==> src/rtl/fp32_pkg.sv <==
// Shared types and constants for the fp32 -> int32 converter.
//   fp32_t       : packed {sign, exp, frac} view of an fp32 word
//   cvt_state_t  : converter FSM states
//   sat_val      : saturation value for a given sign
//   apply_sign   : two's-complement negate a magnitude when sign is set
package fp32_pkg;

   localparam int               EXP_W     = 8;
   localparam int               FRAC_W    = 23;
   localparam logic [EXP_W-1:0] FP32_BIAS = 8'd127;
   localparam logic [31:0]      INT_MAX   = 32'h7FFF_FFFF;
   localparam logic [31:0]      INT_MIN   = 32'h8000_0000;

   typedef struct packed {
      logic              sign;
      logic [EXP_W-1:0]  exp;
      logic [FRAC_W-1:0] frac;
   } fp32_t;

   typedef enum logic [1:0] {IDLE, SHIFT, OUT} cvt_state_t;

   function automatic logic [31:0] sat_val(input logic s);
      return s ? INT_MIN : INT_MAX;
   endfunction

   function automatic logic [31:0] apply_sign(input logic s, input logic [31:0] m);
      return s ? (~m + 32'd1) : m;
   endfunction

endpackage

==> src/rtl/fp32_to_int32_seq_if.sv <==
// Operand/result handshake bundle for fp32_to_int32_seq.
//   din/in_valid/in_ready        : fp32 operand channel
//   dout/out_valid/out_ready     : int32 result channel
//   ovf/nv                       : result flags, qualified by out_valid
// master = producer+consumer side, slave = converter.
interface fp32_to_int32_seq_if;
   logic [31:0] din;
   logic        in_valid;
   logic        in_ready;
   logic [31:0] dout;
   logic        out_valid;
   logic        out_ready;
   logic        ovf;
   logic        nv;

   modport master (output din, in_valid, out_ready,
                   input  in_ready, dout, out_valid, ovf, nv);
   modport slave  (input  din, in_valid, out_ready,
                   output in_ready, dout, out_valid, ovf, nv);
endinterface

==> src/rtl/fp32_classify.sv <==
// Combinational decode of an fp32 word.
//   din      : fp32 operand
//   sign     : din sign bit
//   frac     : din fraction field
//   is_nan   : exp all ones, frac nonzero
//   is_inf   : exp all ones, frac zero
//   is_small : |x| < 1.0 (includes zero and denormals)
//   u        : unbiased exponent exp-127 (meaningful only when !is_small)
module fp32_classify
   import fp32_pkg::*;
(
   input  logic [31:0]       din,
   output logic              sign,
   output logic [FRAC_W-1:0] frac,
   output logic              is_nan,
   output logic              is_inf,
   output logic              is_small,
   output logic [EXP_W-1:0]  u
);
   fp32_t f;
   assign f        = din;
   assign sign     = f.sign;
   assign frac     = f.frac;
   assign is_nan   = (f.exp == '1) && (f.frac != '0);
   assign is_inf   = (f.exp == '1) && (f.frac == '0);
   assign is_small = (f.exp < FP32_BIAS);
   assign u        = f.exp - FP32_BIAS;
endmodule

==> src/rtl/fp32_to_int32_seq.sv <==
// Iterative fp32 -> signed int32 converter, round toward zero, saturating.
//   clk, rst : clock, async active-high reset
//   bus      : slave side of fp32_to_int32_seq_if (operand in, result out)
//   STEP     : bits shifted per SHIFT cycle (1, 2, 4 or 8)
// Special operands resolve on the accept edge; normal operands shift the
// 24-bit significand toward binary point position 0, STEP bits per cycle.
module fp32_to_int32_seq
   import fp32_pkg::*;
#(
   parameter int STEP = 1
) (
   input  logic                 clk,
   input  logic                 rst,
   fp32_to_int32_seq_if.slave   bus
);
   localparam logic [4:0]  STEP_W   = 5'(STEP);
   // -2^31 is exactly representable and is the only |x| >= 2^31 that fits.
   localparam logic [31:0] FP_M2P31 = 32'hCF00_0000;

   cvt_state_t        state_q;
   logic [31:0]       mag_q;
   logic [4:0]        cnt_q;
   logic              left_q;
   logic              sign_q;

   logic              sign, is_nan, is_inf, is_small;
   logic [FRAC_W-1:0] frac;
   logic [EXP_W-1:0]  u;

   fp32_classify u_cls (
      .din      (bus.din),
      .sign     (sign),
      .frac     (frac),
      .is_nan   (is_nan),
      .is_inf   (is_inf),
      .is_small (is_small),
      .u        (u)
   );

   logic [4:0]  u_lo, cnt_init, k;
   logic [31:0] mag_init, mag_sh;

   // Low bits suffice for the shift count: only u in 0..30 reaches SHIFT.
   assign u_lo     = u[4:0];
   assign cnt_init = (u_lo > 5'd23) ? (u_lo - 5'd23) : (5'd23 - u_lo);
   assign mag_init = {8'd0, 1'b1, frac};
   assign k        = (cnt_q < STEP_W) ? cnt_q : STEP_W;
   assign mag_sh   = left_q ? (mag_q << k) : (mag_q >> k);

   assign bus.in_ready = (state_q == IDLE) && !rst;

   always_ff @(posedge clk or posedge rst) begin
      if (rst) begin
         state_q       <= IDLE;
         mag_q         <= '0;
         cnt_q         <= '0;
         left_q        <= 1'b0;
         sign_q        <= 1'b0;
         bus.dout      <= '0;
         bus.out_valid <= 1'b0;
         bus.ovf       <= 1'b0;
         bus.nv        <= 1'b0;
      end else begin
         case (state_q)
            IDLE: if (bus.in_valid) begin
               sign_q <= sign;
               if (is_nan) begin
                  bus.dout      <= '0;
                  bus.nv        <= 1'b1;
                  bus.out_valid <= 1'b1;
                  state_q       <= OUT;
               end else if (is_inf) begin
                  bus.dout      <= sat_val(sign);
                  bus.ovf       <= 1'b1;
                  bus.out_valid <= 1'b1;
                  state_q       <= OUT;
               end else if (is_small) begin
                  bus.dout      <= '0;
                  bus.out_valid <= 1'b1;
                  state_q       <= OUT;
               end else if (bus.din == FP_M2P31) begin
                  bus.dout      <= INT_MIN;
                  bus.out_valid <= 1'b1;
                  state_q       <= OUT;
               end else if (u >= 8'd31) begin
                  bus.dout      <= sat_val(sign);
                  bus.ovf       <= 1'b1;
                  bus.out_valid <= 1'b1;
                  state_q       <= OUT;
               end else begin
                  mag_q  <= mag_init;
                  cnt_q  <= cnt_init;
                  left_q <= (u_lo > 5'd23);
                  if (cnt_init == 5'd0) begin
                     bus.dout      <= apply_sign(sign, mag_init);
                     bus.out_valid <= 1'b1;
                     state_q       <= OUT;
                  end else begin
                     state_q <= SHIFT;
                  end
               end
            end
            SHIFT: begin
               mag_q <= mag_sh;
               cnt_q <= cnt_q - k;
               // Final step: the shifted value goes straight to dout.
               if (cnt_q == k) begin
                  bus.dout      <= apply_sign(sign_q, mag_sh);
                  bus.out_valid <= 1'b1;
                  state_q       <= OUT;
               end
            end
            OUT: if (bus.out_ready) begin
               bus.out_valid <= 1'b0;
               bus.ovf       <= 1'b0;
               bus.nv        <= 1'b0;
               state_q       <= IDLE;
            end
            default: state_q <= IDLE;
         endcase
      end
   end
endmodule
==> src/flat_wrapper.sv <==
// flat-port wrapper written by rule: the top's interface ports become plain ports
module fp32_to_int32_seq_flat import fp32_pkg::*;
#(
   parameter int STEP = 1
)
  (clk, rst, bus_din, bus_in_valid, bus_out_ready, bus_in_ready, bus_dout, bus_out_valid, bus_ovf, bus_nv);
  fp32_to_int32_seq_if bus_i ();
  input  logic clk;
  input  logic rst;
  input wire logic [$bits(bus_i.din)-1:0] bus_din;
  input wire logic [$bits(bus_i.in_valid)-1:0] bus_in_valid;
  input wire logic [$bits(bus_i.out_ready)-1:0] bus_out_ready;
  output wire logic [$bits(bus_i.in_ready)-1:0] bus_in_ready;
  output wire logic [$bits(bus_i.dout)-1:0] bus_dout;
  output wire logic [$bits(bus_i.out_valid)-1:0] bus_out_valid;
  output wire logic [$bits(bus_i.ovf)-1:0] bus_ovf;
  output wire logic [$bits(bus_i.nv)-1:0] bus_nv;
  assign bus_i.din = bus_din;
  assign bus_i.in_valid = bus_in_valid;
  assign bus_i.out_ready = bus_out_ready;
  assign bus_in_ready = bus_i.in_ready;
  assign bus_dout = bus_i.dout;
  assign bus_out_valid = bus_i.out_valid;
  assign bus_ovf = bus_i.ovf;
  assign bus_nv = bus_i.nv;
  fp32_to_int32_seq #(.STEP(STEP)) u_core (.clk(clk), .rst(rst), .bus(bus_i));
endmodule
==> config.mk <==
export PLATFORM = asap7
export DESIGN_NAME = fp32_to_int32_seq_flat
export DESIGN_NICKNAME = d
export VERILOG_FILES = /design/src/rtl/fp32_pkg.sv /design/src/rtl/fp32_to_int32_seq_if.sv /design/src/rtl/fp32_classify.sv /design/src/rtl/fp32_to_int32_seq.sv /design/src/flat_wrapper.sv
export SDC_FILE = /design/constraint.sdc
export NUM_CORES = 1
export LEC_CHECK = 0
export BUFFER_PORTS_ARGS = -buffer_cell BUFx4_ASAP7_75t_R
export CAP_MARGIN = 20
export CORE_MARGIN = 1.5
export CORE_UTILIZATION = 30
export CORNER = TC
export DETAILED_ROUTE_END_ITERATION = 16
export GPL_TIMING_DRIVEN = 0
export PLACE_DENSITY = 0.49
export SYNTH_ARGS = -nofsm -noshare
export SYNTH_HDL_FRONTEND = slang
export SYNTH_SLANG_ARGS = --single-unit
export TNS_END_PERCENT = 30
==> constraint.sdc <==
# times in ps, capacitances in fF
create_clock -name clk -period 390 [get_ports clk]
set_clock_uncertainty 15 [all_clocks]
set_input_delay 0 -clock clk [delete_from_list [all_inputs] [get_ports clk]]
set_output_delay 0 -clock clk [all_outputs]
set_load 1 [all_outputs]
---- Yosys cells after proc, flatten, opt, wreduce, memory -nomap -nowiden ----
Index checks and enable logic that the tools add are counted.
storage, ports and cells
  logic and storage cells ................. 124
  input bits .............................. 36
  register bits ........................... 76
  output and inout bits ................... 36
operators by class
  eq/ne operators ......................... 18
  reduce and logical (&&, ||, !) cells .... 19
  shift-type cells ........................ 2
  bitwise gates (word level) .............. 7
  magnitude comparators ................... 4
  muxes and demuxes ....................... 59
  add/sub/neg operators ................... 6
operator list
  operator                                                    count
  2-to-1 mux 32 bit                                           18
  one-hot mux 32 bit (2 select lines)                         2
  adder 32 x 1 -> 32 bit, second input constant               2
  2-to-1 mux 5 bit                                            8
  equality test 32 bit, second input constant                 1
  inverter 24 -> 32 bit                                       1
  inverter 32 bit                                             1
  left shift 32 x 5 -> 32 bit                                 1
  right shift 32 x 5 -> 32 bit                                1
  zero test 23 bit                                            1
  nonzero test 23 bit                                         1
  AND reduction 7 bit                                         3
  2-to-1 mux 2 bit                                            9
  2-to-1 mux 1 bit                                            17
  != test 2 bit, second input constant                        7
  one-hot mux 5 bit (2 select lines)                          1
  != test 3 x 2 -> 1 bit, second input constant               3
  equality test 8 bit, second input constant                  1
  >= comparator 8 x 5 -> 1 bit, second input constant         1
  less-than comparator 8 x 7 -> 1 bit, second input constant  1
  AND reduction 4 bit                                         2
  subtractor 8 x 7 -> 8 bit, second input constant            1
  != test 7 x 4 -> 1 bit, second input constant               1
  one-hot mux 2 bit (3 select lines)                          1
  other kinds (21)                                            30

---- Longest topological paths before layout ----
  word-level depth ........................ 12
  mapped depth ............................ 11
  mapped depth without buffers ............ 8

---- Modules after synthesis ----
From an unflattened synthesis, not the netlist that was laid out.
second synthesis, totals
  cell total of the unflattened synthesis .. 884
  area, all modules ....................... 108.986 µm²
modules (own cells, without submodules)
  module             sequential area each (µm²)  cells each  area an instance (µm²)  instances
  fp32_to_int32_seq  28.810                      835         104.393                 1
  fp32_classify      0.000                       49          4.593                   1

---- Worst setup path before layout ----
OpenSTA, ideal clock, no wires.
  kind .................................... register to register
  from .................................... register u_core.cnt_q[2]
  to ...................................... register, netlist name u_core.bus.dout[31]
  data arrival time ....................... 378.8 ps
  path buffers ............................ 2
  setup time .............................. 27.9 ps
  cell stages (with the launch flop) ...... 11
  data required time ...................... 347.1 ps
  slack ................................... -31.7 ps
  clock period less this slack ............ 421.7 ps
  cells stage by stage .................... DFFASRHQNx1 -> AND5x1 -> BUFx6f -> BUFx6f -> AND3x1 -> AO31x2 -> AND5x1 -> AND5x2 -> NOR3x1 -> OR3x1 -> AOI22x1
on the way
  cells in the longest elaborated chain, start to end .. 9
  elaborated cells on any way between the ends .. 13
  classes of those cells .................. add/sub: 1; order compare: 1; eq/ne: 2; shift: 2; mux: 5; bitwise: 1; reduce/logical: 1
RTL lines
  what                                                                                line                      text
  from (decl)                                                                         fp32_to_int32_seq.sv:22   logic [4:0] cnt_q;
  from (signal assigned)                                                              fp32_to_int32_seq.sv:92   cnt_q <= cnt_init;
  from (signal assigned)                                                              fp32_to_int32_seq.sv:105  cnt_q <= cnt_q - k;
  less-than comparator 5 x 1 -> 1 bit                                                 fp32_to_int32_seq.sv:47   assign k = (cnt_q < STEP_W) ? cnt_q : STEP_W;
  2-to-1 mux 5 bit                                                                    fp32_to_int32_seq.sv:47
  right shift 32 x 5 -> 32 bit / left shift 32 x 5 -> 32 bit (equally long branches)  fp32_to_int32_seq.sv:48   assign mag_sh = left_q ? (mag_q << k) : (mag_q >> k);
  2-to-1 mux 32 bit                                                                   fp32_to_int32_seq.sv:48
  inverter 32 bit                                                                     fp32_pkg.sv:27            return s ? (~m + 32'd1) : m;
  adder 32 x 1 -> 32 bit                                                              fp32_pkg.sv:27
  2-to-1 mux 32 bit                                                                   fp32_pkg.sv:27
  2-to-1 mux 32 bit                                                                   fp32_to_int32_seq.sv:107  if (cnt_q == k) begin
  one-hot mux 32 bit (2 select lines)                                                 fp32_to_int32_seq.sv:64   case (state_q)
Parallel ways exist; a longest one is shown, timed or not. The select of a mux whose other input is x is not followed.
A chain may end at the register's enable or synchronous reset.

---- Worst setup path after layout ----
  from .................................... register u_core.cnt_q[1]
  to ...................................... register, netlist name u_core.bus.dout[26]
on the way
  cells in the longest elaborated chain, start to end .. 9
  elaborated cells on any way between the ends .. 13
  classes of those cells .................. add/sub: 1; order compare: 1; eq/ne: 2; shift: 2; mux: 5; bitwise: 1; reduce/logical: 1
RTL lines
  what                                                                                line
  less-than comparator 5 x 1 -> 1 bit                                                 fp32_to_int32_seq.sv:47
  2-to-1 mux 5 bit                                                                    fp32_to_int32_seq.sv:47
  right shift 32 x 5 -> 32 bit / left shift 32 x 5 -> 32 bit (equally long branches)  fp32_to_int32_seq.sv:48
  2-to-1 mux 32 bit                                                                   fp32_to_int32_seq.sv:48
  inverter 32 bit                                                                     fp32_pkg.sv:27
  adder 32 x 1 -> 32 bit                                                              fp32_pkg.sv:27
  2-to-1 mux 32 bit                                                                   fp32_pkg.sv:27
  2-to-1 mux 32 bit                                                                   fp32_to_int32_seq.sv:107
  one-hot mux 32 bit (2 select lines)                                                 fp32_to_int32_seq.sv:64
Parallel ways exist; a longest one is shown, timed or not. The select of a mux whose other input is x is not followed.

==> impl_metrics.py <==
metrics = {
    "yosys": {
        "synth_cell_type_count": 39,
        "ys_warn_count": 1,
        "post_synth_most_frequent_cells": "INVx1, AO21x1, DFFASRHQNx1",
        "synthXorXnorAreaFrac_pct": 4.836,
        "seq_area_frac_synth_pct": 27.94,
        "synth_seq_cells": 76,
        "synth_simple_gate_area_share_pct": 23.94,
        "postSynth.topFlopCell": "DFFASRHQNx1",
        "synth_area_per_cell_um2": 0.1242,
        "netlist.top_cell.by_area": "DFFASRHQNx1",
        "yosys.area.top_type_share_pct": 27.94,
        "synth_adder_area_share_pct": 0,
        "synthesis.area_um2": 103.1,
        "post_synth_inst_count": 830,
        "synth_most_common_cell": "INVx1",
        "ys_top_cells_by_area": "DFFASRHQNx1, AO21x1, OA21x2",
        "synth_comb_area_leader": "compound AO/OA/AOI/OAI gates",
        "area_fraction_in_compound_gates_after_synthesis_pct": 34.28,
        "synth_async_sr_flop_share_pct": 100.0,
    },
    "sta": {
        "slew_violations": 0,
        "timing.final.crit_share_pct": 109.0,
        "setup_repair_after_global_routing_missed_its_margin": "yes",
        "worst_slew_pin_slew_ps": 95.72,
        "max_freq_ghz": 2.353,
        "timing.final.setup_violations": 25,
        "slew_headroom_pct": 70.09,
        "post-route-worst-setup-slack_ps": -35.04,
        "hold_slack_ps": 2.881,
        "timing.final.crit_period_ps": 425.0,
        "final_hold_viol_count": 0,
    },
    "layout": {
        "final_core_utilization_pct": 38.21,
        "final_cell_count_no_fill": 1230,
        "insertedDiodeCount": 0,
        "drive_gt1_share_pct": 43.78,
        "nets": 1126,
        "area_growth_syn_to_layout_pct": 26.03,
        "fillCellCount": 1813,
    },
    "setup_path": {
        "timing.critical_path.required_ps": 422,
        "data_arrival_time_at_the_worst_slack_endpoint_ps": 457,
        "critical_path.reg2reg.endpoint": "u_core.bus.dout[26]$_DFFE_PP0P_",
        "rrSetupSlack_ps": -35,
        "worst_r2r_startpoint": "u_core.cnt_q[1]$_DFFE_PP0P_",
        "critPathMaxFanout": 5,
        "timing.setup.critical_path_class": "flip-flop to flip-flop",
        "timing.critical_path.from_type": "flip-flop",
        "worstRegToRegCells": 10,
        "worst_setup_path_end_kind": "flip-flop",
        "crit_start": "u_core.cnt_q[1]$_DFFE_PP0P_",
    },
    "run_status": {
        "failing_checks": "setup timing",
        "outcome": "complete, but fails checks",
    },
    "routing": {
        "dr_total_vias": 9366,
        "detail-route-antenna-nets": 0,
        "drc_errors": 0,
        "drt_first_iter_violations": 232,
        "drt-total-wl_mm": 3.429,
        "drt-pass1-iter-count": 4,
        "per_cell_routed_wire_length_um": 2.788,
        "avgViaCountPerCell": 7.615,
    },
    "die": {
        "core.rowCount": 68,
        "die_height_um": 21.54,
        "start_util_pct": 30.32,
        "top_level_ports": 72,
        "horiz_die_dim_um": 21.54,
        "fp.dieArea_um2": 463.9,
        "placeableCoreArea_um2": 340.1,
    },
    "place": {
        "detailedPlacementHpwl_mm": 2.628,
        "place.gp.congestion": 0.6000,
        "portBuffers": 68,
        "numPlacedInstances": 1111,
    },
    "global_routing": {
        "grt_pass1_vias": 7918,
        "gr-usage-all-layers_pct": 8.759,
        "grt_start_max_net_pins": 31,
        "grt_first_pass_wirelength_mm": 4.917,
        "grt_remaining_overflow": 0,
    },
    "pwr": {
        "static-leakage-power_nw": 99.92,
        "worst_ir_drop_vdd_mv": 3.531,
        "power.density_nw_per_um2": 15840,
    },
    "clocking": {
        "cts_tree": "done",
        "clock_tree.buffer_depth": 2,
        "tritoncts_num_sinks": 76,
        "clockRootBuffer": "BUFx4",
        "insertion_delay_ps": 69,
        "cts.htree.levels": 3,
        "clock_transition_at_the_registers_of_the_reported_paths_ps": 26,
        "cts_made_buffers": 9,
    },
    "hold_path": {
        "min-delay-path-class": "primary input to asynchronous set/reset pin",
    },
    "job": {
        "timing.max_cap.violations": 0,
    },
}
cells by family (layout without fill, tap and decap cells):
logic type / after synthesis / count (layout)
AO/OA/AOI/OAI: 310 / 310
XOR/XNOR: 31 / 31
buffers and inverters: 160 / 349
flip-flops: 76 / 76
other: 1 / 76
AND/OR/NAND/NOR: 252 / 252
timing repair:
item / in CTS / in global routing
gates resized for setup: 14 / 13
setup endpoints to repair: 40 / 35
endpoints found under the hold margin: 94 / 1
setup buffers: 12 / 19
hold buffers: 70 / 1
cloned: 2 / 1
pin swaps: 9 / 12
worst max-delay path by stage:
stage / end / slack, ps / cells past startpoint
2_1_floorplan: u_core.bus.dout[31]$_DFFE_PP0P_ / -25 / 10
3_3_place_gp: u_core.bus.dout[31]$_DFFE_PP0P_ / -55 / 10
5_1_grt: u_core.bus.dout[26]$_DFFE_PP0P_ / -45 / 10
3_5_place_dp: u_core.bus.dout[31]$_DFFE_PP0P_ / -54 / 10
4_1_cts: u_core.bus.dout[31]$_DFFE_PP0P_ / -34 / 10
6_report: u_core.bus.dout[26]$_DFFE_PP0P_ / -35 / 10
placed cells by master (no fill, tap or decap), drive strengths merged:
cell | synthesis | final
AO32 | 2 | 2
AND5 | 10 | 10
OA22 | 3 | 3
XOR2 | 9 | 9
AO22 | 4 | 4
OR4 | 24 | 24
DFFASRHQN | 76 | 76
AOI22 | 7 | 7
AO21 | 91 | 91
OR5 | 3 | 3
OR3 | 28 | 28
AND4 | 14 | 14
NOR2 | 23 | 23
AND3 | 32 | 32
XNOR2 | 22 | 22
INV | 96 | 96
OAI21 | 16 | 16
OR2 | 13 | 13
OAI22 | 9 | 9
NAND3 | 12 | 12
AO31 | 7 | 7
NOR3 | 4 | 4
AOI21 | 25 | 25
NAND2 | 41 | 41
TIEHI | 1 | 76
OA33 | 1 | 1
OA21 | 61 | 61
AOI211 | 5 | 5
BUF | 64 | 253
AND2 | 48 | 48
AO221 | 33 | 33
OA211 | 46 | 46
critical path, cell delays in order, from the launching register on:
cell and delay (ps):
DFFASRHQNx1 75, AND4x2 55, BUFx6f 27, AO221x1 34, OA21x2 29, AND5x2 41
BUFx6f 24, AND4x1 36, NOR3x1 14, OR3x1 35, AOI22x1 16
layer usage:
layer	part of all wire [%]	track usage (%)	wire [um]	up-vias
M7	0	0	0	-
M6	0	0	0	0
M5	3.0	2.120	102	0
M4	7.1	1.437	243	82
M3	50	18.12	1706	534
M2	40	20.72	1377	5322
M1	-	-	-	3428
metrics by stage:
| step | total power (W) | area [um^2] | setup slack (ps) | TNS [ps] |
|---|---|---|---|---|
| after global placement | 0.001755 | 118.1 | -55.18 | -1121 |
| after global routing | 0.002130 | 130.0 | -45.08 | -947.5 |
| after CTS | 0.001974 | 127.5 | -34.29 | -526.5 |
| after detailed placement | 0.001755 | 118.8 | -53.93 | -1081 |
| final | 0.002058 | 130.0 | -35.04 | -707.0 |
| after floorplan | 0.001477 | 107.2 | -24.96 | -190.9 |
registers in the layout, summed over array words and instances, names as in the netlist:
name,cells
u_core.bus.dout,32
u_core.mag_q,32
u_core.cnt_q,5
u_core.state_q,2
u_core.bus.nv,1
u_core.bus.out_valid,1
u_core.bus.ovf,1
u_core.left_q,1
u_core.sign_q,1
area by class of cell:
cell class	instances	area (um^2)	area share [%]
Multi-Input combinational cell	593	66.19	50.94
Sequential cell	76	28.81	22.17
Tie cell	76	3.324	2.558
Clock buffer	15	1.823	1.402
Buffer	63	5.745	4.420
Timing Repair Buffer	175	15.88	12.22
Tap cell	136	3.966	3.052
Inverter	96	4.214	3.242
where the power goes:
| part | internal (W) | switching [W] |
|---|---|---|
| Clock | 0.0000849 | 0.0000832 |
| Sequential | 0.000376 | 0.0000915 |
| Combinational | 0.000726 | 0.000696 |
Power figures use the tool's default switching activity.
